## src/rtl/seg_ser_pkg.sv

```systemverilog
// rtl/seg_ser_pkg.sv - shared types and helpers for the display-chain serializer
//
// Purpose: frame FSM state encoding, divider counter width helper and the
// board's default display width, shared by seg_serializer and seg_ser_tick.
// Ports: none (package).
package seg_ser_pkg;

  // Default display chain length on the board (three 8-bit shift registers).
  localparam int unsigned SEG_SER_DEF_WIDTH = 24;

  typedef enum logic [1:0] {
    ST_IDLE  = 2'd0,
    ST_SETUP = 2'd1,
    ST_SHIFT = 2'd2,
    ST_DONE  = 2'd3
  } seg_ser_state_e;

  // Width of a counter that must hold values 0..div.
  function automatic int unsigned seg_ser_div_cnt_w(input int unsigned div);
    return $clog2(div + 1);
  endfunction

endpackage

```

## src/rtl/seg_ser_tick.sv

```systemverilog
// rtl/seg_ser_tick.sv - serial clock half-period divider
//
// Purpose: counts DIV system clocks while enabled and flags the last cycle of
// every half-period so the frame FSM can toggle the registered serial clock.
// Ports:
//   clk         in   system clock
//   rst_n       in   asynchronous active-low reset
//   en_i        in   count enable; low holds the counter at zero
//   phase_end_o out  high in the last cycle of each DIV-cycle half-period
module seg_ser_tick
  import seg_ser_pkg::*;
#(
  parameter int unsigned DIV = 1
) (
  input  logic clk,
  input  logic rst_n,
  input  logic en_i,
  output logic phase_end_o
);

  localparam int unsigned   CW   = seg_ser_div_cnt_w(DIV);
  localparam logic [CW-1:0] LAST = CW'(DIV - 1);

  logic [CW-1:0] cnt_q, cnt_d;

  // Compare-and-clear: the counter never runs past LAST, so no wrap is relied on.
  always_comb begin
    cnt_d = cnt_q;
    if (!en_i || (cnt_q == LAST)) begin
      cnt_d = '0;
    end else begin
      cnt_d = cnt_q + CW'(1);
    end
  end

  always_ff @(posedge clk or negedge rst_n) begin
    if (!rst_n) begin
      cnt_q <= '0;
    end else begin
      cnt_q <= cnt_d;
    end
  end

  assign phase_end_o = en_i && (cnt_q == LAST);

endmodule

```

## src/rtl/seg_serializer.sv

```systemverilog
// rtl/seg_serializer.sv - parallel-to-serial driver for the shift-register display chain
//
// Purpose: shifts WIDTH payload bits out on sdat with a registered serial clock
// (bit time 2*DIV clk cycles), with start/busy/done handshake and a one-deep
// pending request (latest request wins).
// Optional feature macro: SEG_SER_AUTO_UPDATE_EN - a change of data acts as a
// start request.
// Ports:
//   clk    in   system clock
//   rst_n  in   asynchronous active-low reset
//   data   in   parallel payload [WIDTH-1:0]
//   start  in   send request, single-cycle or held
//   busy   out  frame in progress (SETUP..DONE)
//   done   out  one-cycle pulse in DONE
//   sclk   out  serial clock (flop), downstream samples on its rising edge
//   sclr   out  downstream clear, active-low
//   sdat   out  serial data, changes only while sclk is low
//   sen    out  downstream enable, active-high
module seg_serializer
  import seg_ser_pkg::*;
#(
  parameter int unsigned WIDTH     = SEG_SER_DEF_WIDTH,
  parameter int unsigned DIV       = 1,
  parameter bit          MSB_FIRST = 1'b1
) (
  input  logic             clk,
  input  logic             rst_n,
  input  logic [WIDTH-1:0] data,
  input  logic             start,
  output logic             busy,
  output logic             done,
  output logic             sclk,
  output logic             sclr,
  output logic             sdat,
  output logic             sen
);

  localparam int unsigned BW = $clog2(WIDTH + 1);

  seg_ser_state_e   state_q, state_d;
  logic [WIDTH-1:0] shreg_q, shreg_d;
  logic [WIDTH-1:0] pend_data_q, pend_data_d;
  logic [WIDTH-1:0] load_src;
  logic [BW-1:0]    bit_cnt_q, bit_cnt_d;
  logic             sclk_q, sclk_d;
  logic             sdat_q, sdat_d;
  logic             pend_q, pend_d;
  logic             start_q;
  logic             sclr_q, sen_q;
  logic             load, load_pend;
  logic             phase_end, last_bit_end;
  logic             chg, req_idle, req_new;

  function automatic logic first_bit(input logic [WIDTH-1:0] v);
    return MSB_FIRST ? v[WIDTH-1] : v[0];
  endfunction

  seg_ser_tick #(
    .DIV(DIV)
  ) u_tick (
    .clk        (clk),
    .rst_n      (rst_n),
    .en_i       (state_q == ST_SHIFT),
    .phase_end_o(phase_end)
  );

`ifdef SEG_SER_AUTO_UPDATE_EN
  logic [WIDTH-1:0] data_q;

  always_ff @(posedge clk or negedge rst_n) begin
    if (!rst_n) begin
      data_q <= '0;
    end else begin
      data_q <= data;
    end
  end

  assign chg = (data != data_q);
`else
  assign chg = 1'b0;
`endif

  // In IDLE a start level launches a frame. While a frame is running only a
  // new request (rising edge of start, or a data change) is captured, so a
  // start held across the first cycles of its own frame counts once.
  assign req_idle = start || chg;
  assign req_new  = (start && !start_q) || chg;

  // End of the high phase of the final bit.
  assign last_bit_end = (state_q == ST_SHIFT) && phase_end && sclk_q &&
                        (bit_cnt_q == BW'(1));

  // ---------------------------------------------------------------- state reg
  always_ff @(posedge clk or negedge rst_n) begin
    if (!rst_n) begin
      state_q <= ST_IDLE;
    end else begin
      state_q <= state_d;
    end
  end

  // ---------------------------------------------------------- next-state comb
  always_comb begin
    state_d   = state_q;
    load      = 1'b0;
    load_pend = 1'b0;
    case (state_q)
      ST_IDLE: begin
        if (pend_q) begin
          load      = 1'b1;
          load_pend = 1'b1;
        end else if (req_idle) begin
          load = 1'b1;
        end
      end
      ST_SETUP: state_d = ST_SHIFT;
      ST_SHIFT: begin
        if (last_bit_end) begin
          state_d = ST_DONE;
        end
      end
      ST_DONE: begin
        if (pend_q) begin
          load      = 1'b1;
          load_pend = 1'b1;
        end else begin
          state_d = ST_IDLE;
        end
      end
      default: state_d = ST_IDLE;
    endcase
    if (load) begin
      state_d = ST_SETUP;
    end
  end

  // -------------------------------------------------------------- output comb
  always_comb begin
    busy = (state_q != ST_IDLE);
    done = (state_q == ST_DONE);
  end

  // ---------------------------------------------------------------- datapath
  always_comb begin
    load_src  = load_pend ? pend_data_q : data;
    shreg_d   = shreg_q;
    bit_cnt_d = bit_cnt_q;
    sclk_d    = sclk_q;
    sdat_d    = sdat_q;
    if (load) begin
      shreg_d   = load_src;
      bit_cnt_d = BW'(WIDTH);
      sclk_d    = 1'b0;
      sdat_d    = first_bit(load_src);
    end else if ((state_q == ST_SHIFT) && phase_end) begin
      if (!sclk_q) begin
        sclk_d = 1'b1;
      end else begin
        // Falling sclk and the next bit share one edge, so sdat is never
        // updated while sclk is high.
        sclk_d    = 1'b0;
        bit_cnt_d = bit_cnt_q - BW'(1);
        if (last_bit_end) begin
          sdat_d = 1'b0;
        end else begin
          shreg_d = MSB_FIRST ? (shreg_q << 1) : (shreg_q >> 1);
          sdat_d  = first_bit(shreg_d);
        end
      end
    end
  end

  // A request that is consumed and a new one arriving in the same cycle:
  // the new one survives as the next pending frame.
  always_comb begin
    pend_d      = pend_q;
    pend_data_d = pend_data_q;
    if (load_pend) begin
      pend_d = 1'b0;
    end
    if (req_new && ((state_q != ST_IDLE) || pend_q)) begin
      pend_d      = 1'b1;
      pend_data_d = data;
    end
  end

  always_ff @(posedge clk or negedge rst_n) begin
    if (!rst_n) begin
      shreg_q     <= '0;
      bit_cnt_q   <= '0;
      sclk_q      <= 1'b0;
      sdat_q      <= 1'b0;
      pend_q      <= 1'b0;
      pend_data_q <= '0;
      start_q     <= 1'b0;
      sclr_q      <= 1'b0;
      sen_q       <= 1'b0;
    end else begin
      shreg_q     <= shreg_d;
      bit_cnt_q   <= bit_cnt_d;
      sclk_q      <= sclk_d;
      sdat_q      <= sdat_d;
      pend_q      <= pend_d;
      pend_data_q <= pend_data_d;
      start_q     <= start;
      // Chain leaves clear and becomes enabled on the first edge after reset.
      sclr_q      <= 1'b1;
      sen_q       <= 1'b1;
    end
  end

  assign sclk = sclk_q;
  assign sdat = sdat_q;
  assign sclr = sclr_q;
  assign sen  = sen_q;

endmodule

```

## config.mk

```make
export PLATFORM = ihp-sg13g2
export DESIGN_NAME = seg_serializer
export DESIGN_NICKNAME = d
export VERILOG_FILES = /design/src/rtl/seg_ser_pkg.sv /design/src/rtl/seg_ser_tick.sv /design/src/rtl/seg_serializer.sv
export SDC_FILE = /design/constraint.sdc
export NUM_CORES = 1
export LEC_CHECK = 0
export ABC_AREA = 1
export BUFFER_PORTS_ARGS = -buffer_cell sg13g2_buf_2
export CORE_MARGIN = 20
export CORE_UTILIZATION = 50
export CTS_CLUSTER_DIAMETER = 30
export DETAILED_ROUTE_END_ITERATION = 10
export HOLD_SLACK_MARGIN = 0.03
export PLACE_DENSITY = 0.71
export RECOVER_POWER = 25
export SYNTH_ARGS = -nofsm -noshare
export SYNTH_HDL_FRONTEND = slang
export SYNTH_SLANG_ARGS = --single-unit
```

## constraint.sdc

```tcl
create_clock -name clk -period 1.48 [get_ports clk]
set_clock_uncertainty 0.15 [all_clocks]
set_input_delay 0 -clock clk [delete_from_list [all_inputs] [get_ports clk]]
set_output_delay 0 -clock clk [all_outputs]
set_load 0.1 [all_outputs]
```

## ihp-sg13g2_excerpts/config.mk

```make
# Excerpt of ihp-sg13g2/config.mk
# A value set with ?= is a default, which the design's own settings replace.
export DONT_USE_CELLS += \
sg13g2_lgcp_1 \
sg13g2_sighold \
sg13g2_slgcp_1 \
sg13g2_dfrbp_2
export CORE_MARGIN ?= 17.5
export PLACE_DENSITY ?= 0.65
export MIN_ROUTING_LAYER    ?= Metal2
export MAX_ROUTING_LAYER    ?= Metal5
```

## ihp-sg13g2_excerpts/tech.lef

```lef
# Excerpt of ihp-sg13g2/lef/sg13g2_tech.lef
LAYER Metal2
  TYPE ROUTING ;
  DIRECTION VERTICAL ;
  PITCH 0.48 ;
  WIDTH 0.20 ;
END Metal2
LAYER Metal3
  TYPE ROUTING ;
  DIRECTION HORIZONTAL ;
  PITCH 0.42 ;
  WIDTH 0.20 ;
END Metal3
LAYER Metal4
  TYPE ROUTING ;
  DIRECTION VERTICAL ;
  PITCH 0.48 ;
  WIDTH 0.20 ;
END Metal4
LAYER Metal5
  TYPE ROUTING ;
  DIRECTION HORIZONTAL ;
  PITCH 0.42 ;
  WIDTH 0.20 ;
END Metal5
# Excerpt of ihp-sg13g2/lef/sg13g2_stdcell.lef
SITE CoreSite
  CLASS CORE ;
  SIZE 0.48 BY 3.78 ;
END CoreSite
```

## ihp-sg13g2_excerpts/setRC.tcl

```tcl
# Excerpt of ihp-sg13g2/setRC.tcl
# kohm/um and pF/um, for estimates until the routed wires are extracted.
set_layer_rc -layer Metal2 -resistance 2.53519E-03 -capacitance 1.69121E-04
set_layer_rc -layer Metal3 -resistance 1.54329E-03 -capacitance 1.82832E-04
set_layer_rc -layer Metal4 -resistance 6.31424E-04 -capacitance 1.66454E-04
set_layer_rc -layer Metal5 -resistance 6.84051E-04 -capacitance 8.57431E-05
set_wire_rc -signal -resistance 2.07259E-03 -capacitance 1.73072E-04
set_wire_rc -clock -resistance 2.48603E-03 -capacitance 1.44812E-04
```

## ihp-sg13g2_excerpts/cells.lib

```liberty
/* Excerpt of the cell library that the flow read, with its values unchanged. Cells: for some kinds
   of gate, the type with the most total area after synthesis of the first run. It also covers part
   of the worst setup path after layout of the first run. Delay tables are given for some arcs of
   that path, cut to the rows and columns near its slews and loads. Further tables are examples,
   with their first few index points only. Other cells, attributes and tables are omitted. */
/* ihp-sg13g2/lib/sg13g2_stdcell_typ_1p20V_25C.lib */
library (sg13g2_stdcell_typ_1p20V_25C) {
  delay_model : table_lookup;
  capacitive_load_unit (1,pf);
  leakage_power_unit : "1pW";
  time_unit : "1ns";
  voltage_unit : "1V";
  nom_temperature : 25;
  nom_voltage : 1.2;
  operating_conditions (sg13g2_stdcell_typ_1p20V_25C) {
    process : 1;
    temperature : 25;
    voltage : 1.2;
  }
  lu_table_template (TIMING_DELAY_7x7ds1) {
    variable_1 : input_net_transition;
    variable_2 : total_output_net_capacitance;
  }
  power_lut_template (passive_POWER_7x1ds1) {
    variable_1 : input_transition_time;
  }
  cell (sg13g2_a21oi_1) {
    area : 9.072;
    cell_leakage_power : 114.477;
    pin (Y) {
      direction : "output";
      function : "!((A1*A2)+B1)";
      max_capacitance : 0.3;
    }
    pin (A1) {
      direction : "input";
      capacitance : 0.00301392;
    }
    pin (A2) {
      direction : "input";
      capacitance : 0.00304949;
    }
    pin (B1) {
      direction : "input";
      capacitance : 0.00287829;
    }
  }
  cell (sg13g2_buf_1) {
    area : 7.2576;
    pin (X) {
      direction : "output";
      function : "A";
      max_capacitance : 0.3;
      timing () {
        related_pin : "A";
        timing_sense : positive_unate;
        timing_type : combinational;
        cell_rise (TIMING_DELAY_7x7ds1) {
          index_1 ("0.0966, 0.174");
          index_2 ("0.0234, 0.039");
          values ( \
            "0.149228, 0.192875", \
            "0.170779, 0.214343" \
          );
        }
      }
    }
    pin (A) {
      direction : "input";
      capacitance : 0.00226339;
    }
  }
  cell (sg13g2_dfrbpq_1) {
    area : 48.9888;
    cell_leakage_power : 510.516;
    pin (Q) {
      direction : "output";
      function : "IQ";
      max_capacitance : 0.3;
      timing () {
        related_pin : "CLK";
        timing_sense : non_unate;
        timing_type : rising_edge;
        cell_fall (TIMING_DELAY_7x7ds1) {
          index_1 ("0.0186, 0.0966, 0.174");
          index_2 ("0.0234, 0.039");
          values ( \
            "0.209118, 0.243731", \
            "0.246853, 0.281603", \
            "0.272107, 0.306819" \
          );
        }
      }
    }
    pin (CLK) {
      direction : "input";
      capacitance : 0.00276968;
      internal_power () {
        rise_power (passive_POWER_7x1ds1) {
          index_1 ("0.0186, 0.0966, 0.174");
          values ( \
            "0.0110468, 0.0106605, 0.0106869" \
          );
        }
      }
    }
    pin (D) {
      direction : "input";
      capacitance : 0.00141962;
    }
    pin (RESET_B) {
      direction : "input";
      capacitance : 0.00508666;
    }
    ff (IQ,IQN) {
      clear : "RESET_B'";
      clocked_on : "CLK";
      next_state : "D";
    }
  }
  cell (sg13g2_nand2_1) {
    area : 7.2576;
    cell_leakage_power : 81.2456;
    pin (Y) {
      direction : "output";
      function : "!(A*B)";
      max_capacitance : 0.3;
      timing () {
        related_pin : "B";
        timing_sense : negative_unate;
        timing_type : combinational;
        cell_rise (TIMING_DELAY_7x7ds1) {
          index_1 ("0.0186, 0.0966");
          index_2 ("0.001, 0.0234");
          values ( \
            "0.0264791, 0.090237", \
            "0.0522366, 0.133473" \
          );
        }
      }
    }
    pin (A) {
      direction : "input";
      capacitance : 0.00288593;
    }
    pin (B) {
      direction : "input";
      capacitance : 0.00297812;
    }
  }
  cell (sg13g2_nor2_1) {
    area : 7.2576;
    cell_leakage_power : 82.9235;
    pin (Y) {
      direction : "output";
      function : "!(A+B)";
      max_capacitance : 0.3;
    }
    pin (A) {
      direction : "input";
      capacitance : 0.00304068;
    }
    pin (B) {
      direction : "input";
      capacitance : 0.00291906;
    }
  }
  cell (sg13g2_nor3_2) {
    area : 16.3296;
    pin (Y) {
      direction : "output";
      function : "!(A+B+C)";
      max_capacitance : 0.6;
      timing () {
        related_pin : "A";
        timing_sense : negative_unate;
        timing_type : combinational;
        cell_rise (TIMING_DELAY_7x7ds1) {
          index_1 ("0.0186, 0.0966");
          index_2 ("0.001, 0.0468");
          values ( \
            "0.0698204, 0.274513", \
            "0.0948904, 0.301871" \
          );
        }
      }
    }
    pin (A) {
      direction : "input";
      capacitance : 0.00575969;
    }
    pin (B) {
      direction : "input";
      capacitance : 0.0057518;
    }
    pin (C) {
      direction : "input";
      capacitance : 0.00557185;
    }
  }
}
```

======== Use of the excerpt's cells after synthesis of the first run ========
cells by type
  cell                           number  area (µm²)
  dfrbpq_1                       59      2890.3
  nand2_1                        172     1248.3
  a21oi_1                        26      235.9
  nor2_1                         30      217.7
  buf_1                          17      123.4
  nor3_2                         1       16.3
  types not in the excerpt (13)  112     916.3
  all cells                      417     5648.2

======== Cell delays on the worst setup path of the routed design of the first run ========
Loads are pin plus wire capacitance. Wire resistance can move a delay away from a plain table lookup.
start of the path
  path type ............................... register -> register
  launch clock arrival .................... 0.3292 ns
arc by arc
  cell      arc     edge in and out  wire delay to the input (ns)  input slew (ns)  fanout  output load (pF)  cell delay (ns)
  dfrbpq_1  CLK->Q  rise->fall       0.0000                        0.0319           5       0.0256            0.2203
  nor3_2    A->Y    fall->rise       0.0003                        0.0844           3       0.0134            0.1469
  buf_1     A->X    rise->rise       0.0002                        0.1197           7       0.0386            0.1976
  buf_1     A->X    rise->rise       0.0005                        0.1626           8       0.0380            0.2079
  nand2_1   A->Y    rise->fall       0.0002                        0.1604           1       0.0038            0.0799
  nand2_1   B->Y    fall->rise       0.0000                        0.0576           1       0.0046            0.0510
  nand2_1   A->Y    rise->fall       0.0000                        0.0428           1       0.0057            0.0581
  nand2_1   A->Y    fall->rise       0.0001                        0.0469           1       0.0036            0.0385
  nand2_1   B->Y    rise->fall       0.0000                        0.0388           1       0.0035            0.0522
  nand2_1   A->Y    fall->rise       0.0000                        0.0447           1       0.0047            0.0416
at the end point
  arrival time ............................ 1.4248 ns
  required time ........................... 1.5442 ns
  slack ................................... 0.1194 ns

==> impl_metrics.env, run 1 <==
export IMPL_hold_class="input pin to flip-flop"
export IMPL_p_sw_mw=0.574
export IMPL_viasPerCell=5.35
export IMPL_start_util_pct=52.2
export IMPL_p_leak_nw=282
export IMPL_wl_mm=10.0
export IMPL_seq_power_share_pct=60.2
export IMPL_layout_common_cells="172 x nand2_1, 59 x dfrbpq_1, 50 x buf_1"
export IMPL_fmaxAchievable_ghz=0.735
export IMPL_fillers=568
export IMPL_status="complete, but fails checks"
export IMPL_core_area_um2=10800
export IMPL_cts_tree="built"
export IMPL_worst_pin_slew_ns=0.238
export IMPL_grt_pass1_wl_mm=16.8
export IMPL_io_pins=33
export IMPL_synth_cell_area_um2=5650
export IMPL_port_buffer_count=32
export IMPL_grt_overflow_total=0
export IMPL_path_class="flip-flop to flip-flop"
export IMPL_grt_usage_pct=6.80
export IMPL_final_nets=552
export IMPL_synth_compound_area_share_pct=5.72
export IMPL_seq_area_um2=2890
export IMPL_layout_drive_gt1_share_pct=11.0
export IMPL_clock_latency_ns=0.33
export IMPL_crit_required_ns=1.54
export IMPL_clock_power_share_pct=34.7
export IMPL_gp_congestion=0.489
export IMPL_crit_arrival_ns=1.42
export IMPL_die_area_um2=21400
export IMPL_fp_dieH_um=146
export IMPL_power_internal_mw=3.12
export IMPL_final_area_um2=7010
export IMPL_drc=0
export IMPL_drtIter0Drc=140
export IMPL_cts_root_buf="buf_4"
export IMPL_muxShareOfSynthArea_pct=0.321
export IMPL_final_common_cell="nand2_1"
export IMPL_taps=0
export IMPL_antenna_cells=0
export IMPL_violations="fanout limit"
export IMPL_instances_no_fill=528
export IMPL_ys_seq_area_share_pct=51.2
export IMPL_vias=2827
export IMPL_crit_fanout=8
export IMPL_yosys_register_bits=59
export IMPL_drv_fanout=1
export IMPL_synth_avg_cell_area_um2=13.5
export IMPL_cp_start_kind="flip-flop"
export IMPL_antenna_found_initial=0
export IMPL_clockBufferDepth=2
export IMPL_hold_viol_final=0
export IMPL_max_stage_delay_ns=0.22
export IMPL_area_growth_pct=24.2
export IMPL_cts_setup_buffers=0
export IMPL_clkTransAtPathRegs_ns=0.03
export IMPL_clkSinkCount=59
export IMPL_switching_share_pct=15.5
export IMPL_dp_cells=479
export IMPL_cpMaxStageDelayCell="dfrbpq_1"
export IMPL_syn_num_nets=444
export IMPL_placedInstanceArea_um2=6160
export IMPL_yosysWarningCount=1
export IMPL_critPathTopFamily="simple AND/OR/NAND/NOR gates"
export IMPL_finalCritPeriodShare_pct=91.9
export IMPL_cts_made_buffers=17
export IMPL_htreeDepth=4
export IMPL_ir_drop_mv=9.25
export IMPL_p_per_area_nw_per_um2=527
export IMPL_rows=27
export IMPL_wl_per_cell_um=19.0
export IMPL_cpMostUsedCell="nand2_1"
export IMPL_slew_headroom_pct=90.5
export IMPL_synth_area_top_cells="dfrbpq_1 51%, nand2_1 22%, nand3_1 7.9%"
export IMPL_synth_cell_types=19
export IMPL_synth_top_area_share_pct=51.2
export IMPL_maxCapViolations=0
export IMPL_grt_max_degree=17
export IMPL_post_synth_xor_area_fraction_pct=0.514
export IMPL_post_dp_hpwl_mm=7.46
export IMPL_yosys_area_top_type="dfrbpq_1"
export IMPL_setup_tns_ns=0
export IMPL_crit_chain="nor3_2 -> buf_1 -> buf_1 -> nand2_1 -> nand2_1 -> nand2_1 -> nand2_1 -> nand2_1 -> nand2_1"
export IMPL_final_min_clock_period_ns=1.36
export IMPL_multi_input_area_um2=2370
export IMPL_die_w_um=146
export IMPL_ant_nets=0
export IMPL_synthCells=417
export IMPL_drv_slew=0
export IMPL_setup_violations=0
export IMPL_rsz0062_at_grt="no"
export IMPL_crit_buf_inv=2
export IMPL_end_kind="flip-flop"
export IMPL_grt_pass1_vias=2887
export IMPL_cts_resized=0
export IMPL_dr_pass1_iters=4
export IMPL_combPwrFrac_pct=5.1
export IMPL_synth_comb_area_leader="simple AND/OR/NAND/NOR gates"
export IMPL_yosys_area_share_simple_pct=35.4
==> what timing repair did <==
action	4_1_cts	5_1_grt
endpoints found under the setup margin	0	0
hold buffers	27	0
hold endpoints to repair	63	0
==> final timing paths <==
path	startpoint	to	slack, ns	cells past startpoint
max in group asynchronous	rst_n	pend_data_q[9]$_DFFE_PN0P_	0.49	4
max reg2reg	state_q[0]$_DFFE_PN0P_	shreg_q[11]$_DFFE_PN0P_	0.12	9
min	data[9]	pend_data_q[9]$_DFFE_PN0P_	0.06	4
max	state_q[0]$_DFFE_PN0P_	shreg_q[11]$_DFFE_PN0P_	0.12	9
min reg2reg	pend_data_q[9]$_DFFE_PN0P_	pend_data_q[9]$_DFFE_PN0P_	0.14	2
min in group asynchronous	rst_n	pend_data_q[0]$_DFFE_PN0P_	0.18	2
==> per-layer routing <==
metal / routed length (µm) / vias up / GRT usage (%)
Metal1: - / 1567 / -
Metal2: 5780 / 1202 / 18.3
Metal3: 4020 / 58 / 9.95
Metal4: 226 / 0 / 0
Metal5: 0 / - / 0
==> through the flow <==
step / power (mW) / setup WS, ns / hold WS, ns / util [%]
6_report: 3.70 / 0.119 / 0.0639 / 64.8
4_1_cts: 3.72 / 0.120 / 0.0568 / 64.8
3_3_place_gp: 2.39 / 0.169 / -0.0422 / 56.9
2_1_floorplan: 2.31 / 0.127 / -0.118 / -
5_1_grt: 3.81 / 0.0277 / 0.0587 / 64.8
3_5_place_dp: 2.39 / 0.148 / -0.0427 / 56.9
==> power groups by stage <==
stage	registers (mW)	logic (mW)	clock network, mW
global route	2.23	0.210	1.37
CTS	2.22	0.189	1.31
floorplan	2.25	0.0618	0
detailed placement	2.24	0.145	0
finish	2.23	0.188	1.28
global placement	2.24	0.142	0
==> synth_stat cells <==
cell type	instances
buf_2	7
nand2_1	172
nand4_1	1
tiehi	1
mux2_1	1
xnor2_1	2
nand2b_1	3
nor2b_2	1
a21oi_1	26
a21oi_2	1
nand3_1	49
nor3_2	1
buf_1	17
inv_1	36
nand2_2	1
dfrbpq_1	59
nor2_1	30
o21ai_1	8
nor2b_1	1
==> sequential cells by signal, indices dropped and copies added (netlist names) <==
register / count
bit_cnt_q: 5
pend_q: 1
pend_data_q: 24
shreg_q: 23
start_q: 1
sen: 1
state_q: 2
sclk: 1
sdat: 1
==> cell type report <==
type                       instances  share of cell area (%)
timing repair buffer             113                    16.1
clock buffer                      17                    5.59
clock inverter                     5                   0.388
tie                                1                   0.103
inverter                          36                    2.82
multi-input combinational        297                    33.8
sequential                        59                    41.2
==> logic make-up after synthesis <==
group	after synthesis
mux	1
buf+inv	60
xor+xnor	2
simple gates	259
other cells	1
flops	59
compound gates	35
==> tightest hold or removal path, delay by kind of cell <==
family,cells,cell delay [ns]
AO/OA/AOI/OAI,1,0.03
AND/OR/NAND/NOR,1,0.03
buffers and inverters,2,0.41
Note: power is estimated with default switching activity, not from simulation.
==> run 2: changes to the inputs <==
CORE_UTILIZATION = 59   (was 50)
PLACE_DENSITY = 0.82   (was 0.71)
SLEW_MARGIN = 30   (was not set)
==> run 2 against run 1 <==
  * The run still ends with fanout limit unresolved
  * Clock power about the same
  * Combinational power hardly changed
  * Worst hold slack better by 0.0063 ns
  * Clock-buffer cell count stayed put
  * Non-clock buffer count is 2 lower
  * Via count is 8.0% higher
  * Register-to-register slack lost 0.03 ns
  * Critical path depth down 1
  * First-iteration DRC count increased by 59%
  * Power is 0.20% lower
  * Routed wire length increased by 11%
  * Critical path type unchanged
  * Critical endpoint is now pend_data_q[19]$_DFFE_PN0P_
  * Largest power group unchanged
==> impl_metrics.env, run 2 (synthesis gave the netlist of run 1 again) <==
export IMPL_crit_fanout=8
export IMPL_largest_reg_flops=24
export IMPL_hold_class="input pin to flip-flop"
export IMPL_drv_slew=0
export IMPL_final_nets=550
export IMPL_taps=0
export IMPL_status="complete, but fails checks"
export IMPL_dr_pass1_iters=4
export IMPL_p_per_area_nw_per_um2=523
export IMPL_drv_fanout=1
export IMPL_hold_viol_final=0
export IMPL_antenna_cells=0
export IMPL_port_buffer_count=32
export IMPL_p_total_mw=3.69
export IMPL_combPwrFrac_pct=5.1
export IMPL_clock_latency_ns=0.33
export IMPL_grt_pass1_vias=3073
export IMPL_final_min_clock_period_ns=1.40
export IMPL_gp_congestion=0.493
export IMPL_crit_required_ns=1.53
export IMPL_cts_root_buf="buf_4"
export IMPL_layout_common_cells="170 x nand2_1, 58 x dfrbpq_1, 49 x nand3_1"
export IMPL_grt_pass1_wl_mm=18.3
export IMPL_slew_headroom_pct=90.5
export IMPL_core_area_um2=9210
export IMPL_io_pins=33
export IMPL_worst_pin_slew_ns=0.238
export IMPL_wl_mm=11.1
export IMPL_seq_power_share_pct=60.3
export IMPL_setup_violations=0
export IMPL_area_growth_pct=24.8
export IMPL_wl_per_cell_um=21.2
export IMPL_cts_tree="built"
export IMPL_ir_drop_mv=10.1
export IMPL_die_w_um=138
export IMPL_grt_overflow_total=0
export IMPL_fmaxAchievable_ghz=0.717
export IMPL_rows=25
export IMPL_antenna_found_initial=0
export IMPL_end_kind="flip-flop"
export IMPL_power_internal_mw=3.12
export IMPL_p_sw_mw=0.567
export IMPL_final_common_cell="nand2_1"
export IMPL_viasPerCell=5.81
export IMPL_htreeDepth=4
export IMPL_cts_made_buffers=17
export IMPL_finalCritPeriodShare_pct=94.3
export IMPL_grt_max_degree=17
export IMPL_path_class="flip-flop to flip-flop"
export IMPL_vias=3054
export IMPL_clkTransAtPathRegs_ns=0.03
export IMPL_clkSinkCount=59
export IMPL_ant_nets=0
export IMPL_layout_drive_gt1_share_pct=12.9
export IMPL_crit_arrival_ns=1.44
export IMPL_grt_usage_pct=8.47
export IMPL_clock_power_share_pct=34.5
export IMPL_maxCapViolations=0
export IMPL_p_leak_nw=189
export IMPL_fp_dieH_um=138
export IMPL_drc=0
export IMPL_clockBufferDepth=2
export IMPL_reg_top3="pend_data_q (24), shreg_q (23), bit_cnt_q (5)"
export IMPL_hold_ws_ns=0.0702
export IMPL_post_dp_hpwl_mm=7.59
export IMPL_die_area_um2=19000
export IMPL_largest_register="pend_data_q"
export IMPL_cp_start_kind="flip-flop"
export IMPL_violations="fanout limit"
export IMPL_drtIter0Drc=222
export IMPL_switching_share_pct=15.4
export IMPL_start_util_pct=61.3
==> run 2: cell types whose count changed in the layout (fill, tap and decap cells not counted), sizes merged <==
cell  delta
buf      -2
==> run 2: worst paths after layout <==
kind | slack [ns] | start | endpoint | depth (start not counted)
setup / recovery | 0.08 | state_q[0]$_DFFE_PN0P_ | pend_data_q[19]$_DFFE_PN0P_ | 8
setup reg to reg | 0.08 | state_q[0]$_DFFE_PN0P_ | pend_data_q[19]$_DFFE_PN0P_ | 8
max in group asynchronous | 0.44 | rst_n | pend_data_q[21]$_DFFE_PN0P_ | 4
min in group asynchronous | 0.18 | rst_n | pend_data_q[6]$_DFFE_PN0P_ | 2
hold reg to reg | 0.14 | shreg_q[0]$_DFFE_PN0P_ | shreg_q[0]$_DFFE_PN0P_ | 2
hold / removal | 0.07 | data[5] | pend_data_q[5]$_DFFE_PN0P_ | 4
==> run 2: repair_timing <==
action / in CTS / in global routing
setup buffers: 0 / 9
endpoints found under the hold margin: 66 / 0
gates resized for setup: 0 / 13
hold buffers: 27 / 0
endpoints found under the setup margin: 0 / 23
==> run 2: critical path: stages, from the launching register on <==
cell and delay [ns]:
dfrbpq_1 0.22, nor2_1 0.13, inv_2 0.05, o21ai_1 0.15, buf_2 0.19, buf_8 0.11
buf_2 0.12, nor2_1 0.06, a21oi_1 0.08
==> run 2: layer usage <==
| metal | global-route usage, % | up-vias | share of wire, % | wire length, µm |
|---|---|---|---|---|
| Metal2 | 23.2 | 1389 | 54 | 5990 |
| Metal1 | - | 1558 | - | - |
| Metal4 | 0.294 | 2 | 6.8 | 757 |
| Metal5 | 0 | - | 0.11 | 12 |
| Metal3 | 11.9 | 105 | 39 | 4380 |
==> run 2: stage by stage <==
stage	util, %	instance area, µm²	std cells	setup TNS (ns)	setup WS [ns]
6_report	76.6	7050	526	0	0.0849
3_5_place_dp	66.2	6100	469	0	0.0594
3_3_place_gp	66.2	6100	469	0	0.144
4_1_cts	75.6	6960	518	0	0.0380
5_1_grt	76.6	7050	526	-0.00112	-0.00112
2_1_floorplan	-	5650	417	0	0.127
==> run 2: final cells by class <==
cell class,count,area (µm²)
Multi-Input combinational cell,297,2380
Timing Repair Buffer,111,1160
Inverter,36,198
Clock inverter,5,27.2
Tie cell,1,7.26
Fill cell,391,2160
Clock buffer,17,392
Sequential cell,59,2890
==> run 2: power groups by stage <==
| stage | Sequential (mW) | Clock [mW] | Combinational (mW) |
|---|---|---|---|
| floorplan | 2.25 | 0 | 0.0618 |
| global placement | 2.24 | 0 | 0.139 |
| detailed placement | 2.24 | 0 | 0.143 |
| CTS | 2.23 | 1.30 | 0.187 |
| global route | 2.23 | 1.36 | 0.209 |
| finish | 2.23 | 1.27 | 0.190 |
==> run 3: changes to the inputs <==
ABC_AREA = not set   (was 1)
CORE_UTILIZATION = 58   (was 59)
PLACE_DENSITY = 0.81   (was 0.82)
clock period = 1.6 ns   (was 1.48 ns; I/O delays follow)
==> run 3 against run 2 <==
  * The run still ends with fanout limit unresolved
  * Final cell count decreased by 26%
  * Sequential share of layout area increased by 2.2 points
  * Combinational power increased to 12 times the previous value
  * Sequential power increased by 45%
  * Global-route usage decreased by 0.63 points
  * Highest routed layer unchanged
==> impl_metrics.env, run 3 <==
export IMPL_io_pins=33
export IMPL_drc=0
export IMPL_final_common_cell="dfrbpq_1"
export IMPL_synth_cell_types=25
export IMPL_hold_ws_ns=0.0896
export IMPL_reg2reg_depth=5
export IMPL_grt_usage_pct=7.85
export IMPL_vias=2450
export IMPL_synth_most_common_cell="dfrbpq_1"
export IMPL_fp_dieH_um=136
export IMPL_clock_latency_ns=0.33
export IMPL_reg_top3="pend_data_q (24), shreg_q (23), bit_cnt_q (5)"
export IMPL_port_buffer_count=32
export IMPL_viasPerCell=6.27
export IMPL_start_util_pct=61.8
export IMPL_taps=0
export IMPL_ant_nets=0
export IMPL_clockBufferDepth=2
export IMPL_die_area_um2=18600
export IMPL_r2r_slack_ns=0.13
export IMPL_cts_resized=0
export IMPL_clkSinkCount=59
export IMPL_layout_drive_gt1_share_pct=13.6
export IMPL_yosys_area_share_simple_pct=8.40
export IMPL_finalCritPeriodShare_pct=91.7
export IMPL_largest_reg_flops=24
export IMPL_fmaxAchievable_ghz=0.682
export IMPL_final_nets=415
export IMPL_synthTopCellsByCount="59 x dfrbpq_1, 47 x mux2_1, 45 x a22oi_1, 28 x inv_1, 26 x o21ai_1"
export IMPL_reg2reg_from="state_q[0]$_DFFE_PN0P_"
export IMPL_dr_pass1_iters=4
export IMPL_antenna_found_initial=0
export IMPL_switching_share_pct=28.1
export IMPL_reg2reg_to="shreg_q[16]$_DFFE_PN0P_"
export IMPL_hold_class="input pin to flip-flop"
export IMPL_yosys_register_bits=59
export IMPL_final_min_clock_period_ns=1.47
export IMPL_seq_power_share_pct=48.0
export IMPL_crit_required_ns=1.66
export IMPL_cts_tree="built"
export IMPL_setup_tns_ns=0
export IMPL_post_synth_xor_area_fraction_pct=1.62
export IMPL_p_leak_nw=185
export IMPL_combPwrFrac_pct=34.4
export IMPL_worst_pin_slew_ns=0.289
export IMPL_slew_headroom_pct=88.5
export IMPL_yosys_area_top_type="dfrbpq_1"
export IMPL_antenna_cells=0
export IMPL_p_sw_mw=1.89
export IMPL_synth_top_area_share_pct=53.7
export IMPL_hold_viol_final=0
export IMPL_grt_max_degree=17
export IMPL_post_dp_hpwl_mm=6.89
export IMPL_rsz0062_at_grt="no"
export IMPL_ys_seq_area_share_pct=53.7
export IMPL_rows=24
export IMPL_area_growth_pct=24.2
export IMPL_end_kind="flip-flop"
export IMPL_fillers=338
export IMPL_multi_input_area_um2=2160
export IMPL_gp_congestion=0.491
export IMPL_syn_num_nets=315
export IMPL_muxShareOfSynthArea_pct=15.9
export IMPL_synth_compound_area_share_pct=14.2
export IMPL_status="complete, but fails checks"
export IMPL_largest_register="pend_data_q"
export IMPL_htreeDepth=4
export IMPL_cp_start_kind="flip-flop"
export IMPL_grt_pass1_wl_mm=16.0
export IMPL_wl_per_cell_um=24.4
export IMPL_p_per_area_nw_per_um2=1010
export IMPL_synth_area_top_cells="dfrbpq_1 54%, mux2_1 16%, a22oi_1 9.1%"
export IMPL_power_internal_mw=4.83
export IMPL_drv_slew=0
export IMPL_metal2_length_mm=4.87
export IMPL_crit_arrival_ns=1.53
export IMPL_clock_power_share_pct=17.6
export IMPL_drtIter0Drc=127
export IMPL_cts_root_buf="buf_4"
export IMPL_setup_violations=0
export IMPL_routed_wl_metal3_mm=4.23
export IMPL_wl_mm=9.54
export IMPL_crit_fanout=8
export IMPL_min_delay_path_depth=3
export IMPL_core_area_um2=8710
export IMPL_synth_cell_area_um2=5380
export IMPL_synthCells=288
export IMPL_yosysWarningCount=1
export IMPL_grt_overflow_total=0
export IMPL_min_from="data[5]"
export IMPL_layout_common_cells="59 x dfrbpq_1, 47 x mux2_1, 45 x a22oi_1"
export IMPL_hold_end="pend_data_q[5]$_DFFE_PN0P_"
export IMPL_clkTransAtPathRegs_ns=0.03
export IMPL_path_class="flip-flop to flip-flop"
export IMPL_violations="fanout limit"
export IMPL_synth_avg_cell_area_um2=18.7
export IMPL_grt_pass1_vias=2615
export IMPL_ir_drop_mv=11.4
export IMPL_maxCapViolations=0
export IMPL_wl_metal4_um=417
export IMPL_die_w_um=136
export IMPL_drv_fanout=1
export IMPL_seq_area_um2=2890
export IMPL_cts_made_buffers=17
export IMPL_synth_main_ff_cell="dfrbpq_1"
export IMPL_synth_comb_area_leader="multiplexers"
-- run 3: how the worst max path moves through the flow --
stage / startpoint / slack [ns] / to / cells after the start
2_1_floorplan: sclk$_DFFE_PN0P_ / 0.04 / shreg_q[15]$_DFFE_PN0P_ / 6
3_3_place_gp: state_q[0]$_DFFE_PN0P_ / 0.18 / pend_data_q[7]$_DFFE_PN0P_ / 5
3_5_place_dp: state_q[0]$_DFFE_PN0P_ / 0.14 / shreg_q[21]$_DFFE_PN0P_ / 5
4_1_cts: state_q[0]$_DFFE_PN0P_ / 0.13 / shreg_q[16]$_DFFE_PN0P_ / 5
5_1_grt: state_q[1]$_DFFE_PN0P_ / 0.03 / shreg_q[0]$_DFFE_PN0P_ / 6
6_report: state_q[0]$_DFFE_PN0P_ / 0.13 / shreg_q[16]$_DFFE_PN0P_ / 5
-- run 3: routing by layer --
layer   share of wire [%]  GRT usage, %
Metal4                4.4             0
Metal5               0.24             0
Metal3                 44          12.3
Metal2                 51          20.0
-- run 3: kinds of logic (layout without fill, tap and decap cells) --
logic type      after synthesis  count (layout)
compound gates               74              74
flops                        59              59
simple gates                 50              50
other cells                   1               1
xor+xnor                      6               6
mux                          47              47
buf+inv                      51             154
-- run 3: power groups by stage --
stage / clock [mW] / sequential [mW] / combinational [mW]
floorplan: 0 / 3.22 / 1.72
global placement: 0 / 3.22 / 2.18
global route: 1.26 / 3.28 / 2.53
detailed placement: 0 / 3.24 / 2.25
CTS: 1.20 / 3.23 / 2.29
finish: 1.18 / 3.23 / 2.31
-- run 3: cell type report --
cell class	count	area share, %
clock buffers	17	5.86
clock inverters	5	0.407
inverters	28	2.28
multi-input cells	177	32.2
flip-flops and latches	59	43.2
tie cells	1	0.109
repair buffers	104	15.9
-- run 3: worst max-delay path, cell delays in order, from the launching register on --
cell and delay [ns]:
dfrbpq_1 0.23, xnor2_1 0.21, a22oi_1 0.15, a21oi_2 0.21
buf_2 0.21, mux2_1 0.19
-- run 3: what timing repair did --
action | 4_1_cts | 5_1_grt
hold endpoints to repair | 77 | 0
endpoints found under the setup margin | 0 | 0
setup buffers | 0 | 0
hold buffers | 27 | 0
-- run 3: through the flow --
step / cells / setup slack (ns) / instance area, µm² / total power [mW] / utilization [%]
final: 391 / 0.133 / 6680 / 6.72 / 76.8
after global routing: 391 / 0.0274 / 6680 / 7.07 / 76.8
after CTS: 391 / 0.129 / 6690 / 6.72 / 76.8
after detailed placement: 342 / 0.143 / 5830 / 5.49 / 66.9
after global placement: 342 / 0.184 / 5830 / 5.41 / 66.9
after floorplan: 288 / 0.0444 / 5380 / 4.94 / -
